===== config.mk =====
export PLATFORM = asap7
export DESIGN_NAME = twiddle_cmul
export DESIGN_NICKNAME = d
export VERILOG_FILES = /design/src/rtl/twiddle_cmul.sv
export SDC_FILE = /design/constraint.sdc
export NUM_CORES = 2
export LEC_CHECK = 0
export BUFFER_PORTS_ARGS = -buffer_cell BUFx3_ASAP7_75t_R
export CAP_MARGIN = 10
export CORE_ASPECT_RATIO = 2
export CORE_UTILIZATION = 50
export CORNER = TC
export CTS_CLUSTER_DIAMETER = 50
export DETAILED_ROUTE_END_ITERATION = 8
export PLACE_DENSITY = 0.68
export SLEW_MARGIN = 20
export SYNTH_ARGS = -nofsm -noshare
export SYNTH_HDL_FRONTEND = slang
export SYNTH_SLANG_ARGS = --single-unit

===== constraint.sdc =====
# times in ps, capacitances in fF
create_clock -name clk -period 1677 [get_ports clk]
set_input_delay 167.7 -clock clk [delete_from_list [all_inputs] [get_ports clk]]
set_output_delay 167.7 -clock clk [all_outputs]
set_load 1 [all_outputs]

===== src/rtl/twiddle_cmul.sv =====
// twiddle_cmul: joins a sign-magnitude twiddle stream with a complex data
// stream and emits y = x * (c + j*s) through a 3-stage elastic pipeline.
// Result is rounded half up, shifted back to data scale and reduced to DW.
// Optional macro TWIDDLE_CMUL_SAT_EN: saturate on reduction to DW bits
// (default build wraps to the low DW bits). Latency is the same either way.
module twiddle_cmul #(
  parameter int DW         = 16,
  parameter int LAST_STAGE = 8,
  parameter int PARL       = 1,
  localparam int TW_W      = (LAST_STAGE < 5 ? 10 : LAST_STAGE + 5) + 1
) (
  input  logic                           clk,
  input  logic                           rst_n,
  input  logic                           tw_tvalid,
  output logic                           tw_tready,
  input  logic [PARL-1:0][TW_W-1:0]      tw_cos,
  input  logic [PARL-1:0]                tw_cos_sign,
  input  logic [PARL-1:0][TW_W-1:0]      tw_sin,
  input  logic [PARL-1:0]                tw_sin_sign,
  input  logic                           s_tvalid,
  output logic                           s_tready,
  input  logic signed [PARL-1:0][DW-1:0] s_re,
  input  logic signed [PARL-1:0][DW-1:0] s_im,
  output logic                           m_tvalid,
  input  logic                           m_tready,
  output logic signed [PARL-1:0][DW-1:0] m_re,
  output logic signed [PARL-1:0][DW-1:0] m_im
);
  localparam int CW = TW_W + 1;       // signed twiddle width
  localparam int PW = DW + TW_W + 1;  // single product width
  localparam int SW = PW + 1;         // sum/difference of two products
  localparam int SH = TW_W - 1;       // 1.0 = 2^SH
  localparam logic signed [SW-1:0] RND = SW'(2 ** (TW_W - 2));

  // Round half up, rescale, then bring back to DW bits.
  function automatic logic signed [DW-1:0] reduce(input logic signed [SW-1:0] sum);
`ifdef TWIDDLE_CMUL_SAT_EN
    logic signed [SW-1:0] q;
    logic signed [SW-1:0] q_max;
    logic signed [SW-1:0] q_min;
    q_max = SW'(2 ** (DW - 1) - 1);
    q_min = SW'(-(2 ** (DW - 1)));
    q = (sum + RND) >>> SH;
    if (q > q_max)
      reduce = DW'(q_max);
    else if (q < q_min)
      reduce = DW'(q_min);
    else
      reduce = DW'(q);
`else
    reduce = DW'((sum + RND) >>> SH);
`endif
  endfunction

  logic v1, v2, v3;
  logic rdy1, rdy2, rdy3;
  logic accept, ld2, ld3;

  // A stage can take new contents when empty or when it empties this cycle.
  assign rdy3 = !v3 || m_tready;
  assign rdy2 = !v2 || rdy3;
  assign rdy1 = !v1 || rdy2;
  assign ld2  = v1 && rdy2;
  assign ld3  = v2 && rdy3;

  // Each ready looks only at the other stream's valid, never its own.
  assign accept    = tw_tvalid && s_tvalid && rdy1;
  assign tw_tready = s_tvalid && rdy1;
  assign s_tready  = tw_tvalid && rdy1;
  assign m_tvalid  = v3;

  // Stage valid bits; bubbles collapse because every stage loads when empty.
  always_ff @(posedge clk or negedge rst_n) begin
    if (!rst_n) begin
      v1 <= 1'b0;
      v2 <= 1'b0;
      v3 <= 1'b0;
    end else begin
      if (rdy1) v1 <= accept;
      if (rdy2) v2 <= v1;
      if (rdy3) v3 <= v2;
    end
  end

  genvar g;
  generate
    for (g = 0; g < PARL; g++) begin : g_lane
      logic signed [CW-1:0] c_in, s_in;
      logic signed [CW-1:0] c1, s1;
      logic signed [DW-1:0] xr1, xi1;
      logic signed [PW-1:0] p_rc, p_is, p_rs, p_ic;
      logic signed [DW-1:0] re3, im3;

      assign c_in = tw_cos_sign[g] ? -$signed({1'b0, tw_cos[g]}) : $signed({1'b0, tw_cos[g]});
      assign s_in = tw_sin_sign[g] ? -$signed({1'b0, tw_sin[g]}) : $signed({1'b0, tw_sin[g]});

      // Lane datapath: operands, four partial products, combine and reduce.
      always_ff @(posedge clk or negedge rst_n) begin
        if (!rst_n) begin
          c1   <= '0;
          s1   <= '0;
          xr1  <= '0;
          xi1  <= '0;
          p_rc <= '0;
          p_is <= '0;
          p_rs <= '0;
          p_ic <= '0;
          re3  <= '0;
          im3  <= '0;
        end else begin
          if (accept) begin
            c1  <= c_in;
            s1  <= s_in;
            xr1 <= $signed(s_re[g]);
            xi1 <= $signed(s_im[g]);
          end
          if (ld2) begin
            p_rc <= PW'(xr1) * PW'(c1);
            p_is <= PW'(xi1) * PW'(s1);
            p_rs <= PW'(xr1) * PW'(s1);
            p_ic <= PW'(xi1) * PW'(c1);
          end
          if (ld3) begin
            re3 <= reduce(SW'(p_rc) - SW'(p_is));
            im3 <= reduce(SW'(p_rs) + SW'(p_ic));
          end
        end
      end

      assign m_re[g] = re3;
      assign m_im[g] = im3;
    end
  endgenerate

endmodule


# --- Word-level counts from Yosys, hierarchy flattened ---
# Cells that the tools add are included.
# Widths: inputs -> output; s select.
word_totals:
  regBits: 213
  latchBits: 0
  ram_bits: 0
  mem_bits_ro: 0
  in_bits: 67
  elab_cells: 37
  mem_count: 0
op_classes:
  n_addsub: 6
  n_mul: 4
  div: 0
  magnitude_cmp: 0
  n_eq_ne: 0
  n_shift: 0
  n_mux: 2
  n_bitwise: 0
  n_reduce_logical: 12
op_table:
  columns: ["operator", "n"]
  rows:
  - ["$mul 16x15->29", 4]
  - ["$add 29x14->29 const B", 2]
  - ["$mux 15", 2]
  - ["$neg 14->15", 2]
  - ["$add 29x29->29", 1]
  - ["$sub 29x29->29", 1]
  - ["$logic_and 1x1->1", 6]
  - ["$logic_not 1->1", 3]
  - ["$logic_or 1x1->1", 3]

# --- Depth between registers and ports, before layout ---
depth:
  ltp_word: 5
  depth_mapped: 29
  depth_no_buf: 25

# --- Worst setup path after synthesis ---
# Ideal clock, no wire load.
synth_timing:
  path_type: "register -> register"
  start: "register g_lane[0].s1[6]"
  end: "register g_lane[0].p_rs[27]"
  t_arrival_ps: 971.7
  slack_ps: 686.5
  path_stages_with_launch: 25
  n_path_buf: 3
  synth_period_minus_slack_ps: 990.5
  path_cell_list: "DFFASRHQNx1 BUFx2 BUFx2 BUFx2 OR2x2 FAx1 FAx1 INVx1 FAx1 INVx1 FAx1 FAx1 FAx1 OAI21x1 AOI21x1 AO21x1 AO211x2 AO22x1 OA222x2 OA31x2 AO21x1 MAJx2 MAJx2 XNOR2x2 OA21x2"
synth_via:
  elab_chain_len: 1
synth_lines:
  columns: ["item", "line_no", "source"]
  rows:
  - ["start: declaration", "89", "logic signed [CW-1:0] c1, s1;"]
  - ["start signal: assignment", "113", "s1 <= s_in;"]
  - ["$mul 16x15->29", "120", "p_rs <= PW'(xr1) * PW'(s1);"]
  - ["end signal: assignment", "120", null]
  - ["end: declaration", "91", "logic signed [PW-1:0] p_rc, p_is, p_rs, p_ic;"]
# No other way between the ends.
# A chain may end at the register's enable or synchronous reset.

# --- Final worst setup path ---
layout_timing:
  start: "register g_lane[0].s1[3]"
  end: "register g_lane[0].p_rs[27]"
# The elaborated chain is that of the path after synthesis.

==> impl_metrics.toml <==
[drt]
drt_iter0_markers = 873
antenna_left = 0
routed_via_density = 6.96
wl_per_cell_um = 2.47
dr.pass1.iters = 4
routed_wl_um = 16100
drc = 0
num_vias = 45500

[grt]
grt.overflow.total = 0
track_usage_pct = 12.9
grt_first_pass_wirelength_um = 24800
grt_pass1_vias = 45000
grt_max_degree = 82

[die]
core_um2 = 1360
start_util_pct = 50.3
die_h_um = 54.3
die_x_um = 28.2
num_rows = 193
num_io_pins = 102
die_area_um2 = 1530

[timing]
post-route-min-period_ps = 1119
slew_headroom_pct = 15.5
hold_viol = 0
fin_crit_sh_pct = 66.7
rsz0062_at_grt = "false"
max_freq_mhz = 894
finalClockSkew_ps = 8.93
slew_viol_final = 0
tightest_slew_ps = 270
final-setup-viol-count = 0
fin_setup_tns_ps = 0

[cts]
clockRootBuffer = "BUFx16f"
cts-buffers-inserted = 13
clk_pin_slew_ps = 21
cts_htree_levels = 1
cts_tree = "done"
post_cts_resized = 0
post_cts.repair.setup_buffers = 0
ctsHoldBuffers = 0
cts_buffer_depth = 3
cts.sinks = 213
clock_latency_ps = 80

[synthesis]
ys_seq_area_share_pct = 11.8
synth_xor_area_share_pct = 15.0
synth_comb_area_leader = "adder cells"
synth_compound_area_share_pct = 9.39
synth.ff_latch_count = 213
synth_fa_ha_area_share_pct = 27.6
ys.flop_type = "DFFASRHQNx1"
syn_area_um2 = 684
ys_types = 51
syn_area_per_cell_um2 = 0.115
ys_warn_count = 1
syn_inst = 5948
synthArstFlopShare_pct = 100
synth_simple_gate_area_share_pct = 24.0

[setup_path]
worstSetupPathType = "flip-flop to flip-flop"
critPathMaxFanout = 28
cp.arrival_ps = 1177
critPathCaptureType = "flip-flop"
crit_required_ps = 1735
cp-start-kind = "flip-flop"

[final_layout]
diodes = 0
area_growth_pct = 3.32
layout_commonest_cell = "INVx1"
drive_above_1_share_pct = 28.1
fin_nets = 6942
postLayoutCoreUtil_pct = 52.0
final_cell_mix = "INVx1 (1,384), NOR2x1 (980), FAx1 (832)"

[place]
portBuffers = 101
routabilityCongestion = 0.623
hpwl_um = 13100

[status]
status = "completed"

[worst_hold_path]
holdCritPathClass = "flip-flop to flip-flop"

[job]
max-cap-violations = 0
[Yosys cell counts (21+ instances only)]
master	instances	share of area (%)
FAx1	832	25
OA211x2	30	0.51
NAND2x1	207	2.6
OR3x1	106	1.4
MAJx2	146	2.8
OR2x2	239	3.1
OR4x1	21	0.31
AO21x1	158	2.0
BUFx2	290	3.1
OA21x2	221	3.3
XOR2x2	260	6.1
INVx1	1384	8.8
AND2x2	198	2.5
OAI21x1	36	0.61
DFFASRHQNx1	213	12
AND3x1	65	0.83
XNOR2x2	358	8.4
NOR2x1	980	13
AOI21x1	48	0.82
[layer usage]
metal / share of wire, % / routed length (um) / vias to the layer above / GRT usage [%]
M7: 0.16 / 25 / - / 0.168
M2: 26 / 4260 / 26800 / 24.5
M5: 5.8 / 931 / 6 / 4.62
M1: - / - / 15600 / -
M3: 58 / 9310 / 2794 / 31.0
M6: 0.019 / 3 / 4 / 0.0242
M4: 9.8 / 1580 / 330 / 1.93
[critical path, stage by stage (launching register included)]
cell	delay, ps
DFFASRHQNx1	128
BUFx3	80
OR2x2	42
FAx1	73
FAx1	59
INVx1	21
FAx1	47
INVx1	19
FAx1	69
FAx1	82
FAx1	128
OAI21x1	32
AOI21x1	13
AO21x1	27
AO211x2	25
AO22x1	29
OA222x2	37
OA31x2	31
AO21x1	29
MAJx2	31
MAJx2	29
XNOR2x2	29
OA21x2	20
[state kept, by name, summed over array words and instances (netlist names)]
register,flops
g_lane.c1,15
g_lane.p_ic,29
g_lane.p_is,29
g_lane.p_rc,29
g_lane.p_rs,29
g_lane.s1,15
g_lane.xi1,16
g_lane.xr1,16
m_im,16
m_re,16
m_tvalid,1
v1,1
v2,1
[area by class of cell]
type	instances	area, um^2
clock buffer	13	5.34
clock inverter	8	1.25
fill	7601	652
inverter	1384	60.5
multi-input combinational	4046	520
sequential	213	80.7
tap	483	14.1
tie	213	9.32
timing repair buffer	172	15.5
[stage by stage]
step                hold slack (ps)  setup WS [ps]  std cells  area (um^2)
detailed placement             56.5            569       6511          700
floorplan                      53.8            686       6160          693
finish                         55.4            558       6532          707
global placement               56.4            584       6511          700
CTS                            56.1            564       6532          707
global route                   57.0            515       6532          707
[logic make-up (layout without fill, tap and decap cells)]
family | after synthesis | in the layout
simple gates | 1850 | 1850
other cells | 1 | 213
compound gates | 579 | 579
fa+ha+maj | 978 | 978
flops | 213 | 213
buf+inv | 1688 | 1577
xor+xnor | 639 | 639
[final timing paths]
kind,from,end,slack [ps],depth (start not counted)
min in group asynchronous,rst_n,g_lane[0].p_ic[9]$_DFFE_PN0P_,90,1
worst min register to register,g_lane[0].p_rc[0]$_DFFE_PN0P_,g_lane[0].p_rc[0]$_DFFE_PN0P_,55,1
worst max-delay path,g_lane[0].s1[3]$_DFFE_PN0P_,g_lane[0].p_rs[27]$_DFFE_PN0P_,558,22
worst min-delay path,g_lane[0].p_rc[0]$_DFFE_PN0P_,g_lane[0].p_rc[0]$_DFFE_PN0P_,55,1
worst max register to register,g_lane[0].s1[3]$_DFFE_PN0P_,g_lane[0].p_rs[27]$_DFFE_PN0P_,558,22
max in group asynchronous,rst_n,g_lane[0].p_rc[28]$_DFFE_PN0P_,1349,3
Power is not shown: default switching activity piles up to over one toggle a cycle in this logic, so the estimate is an artifact.
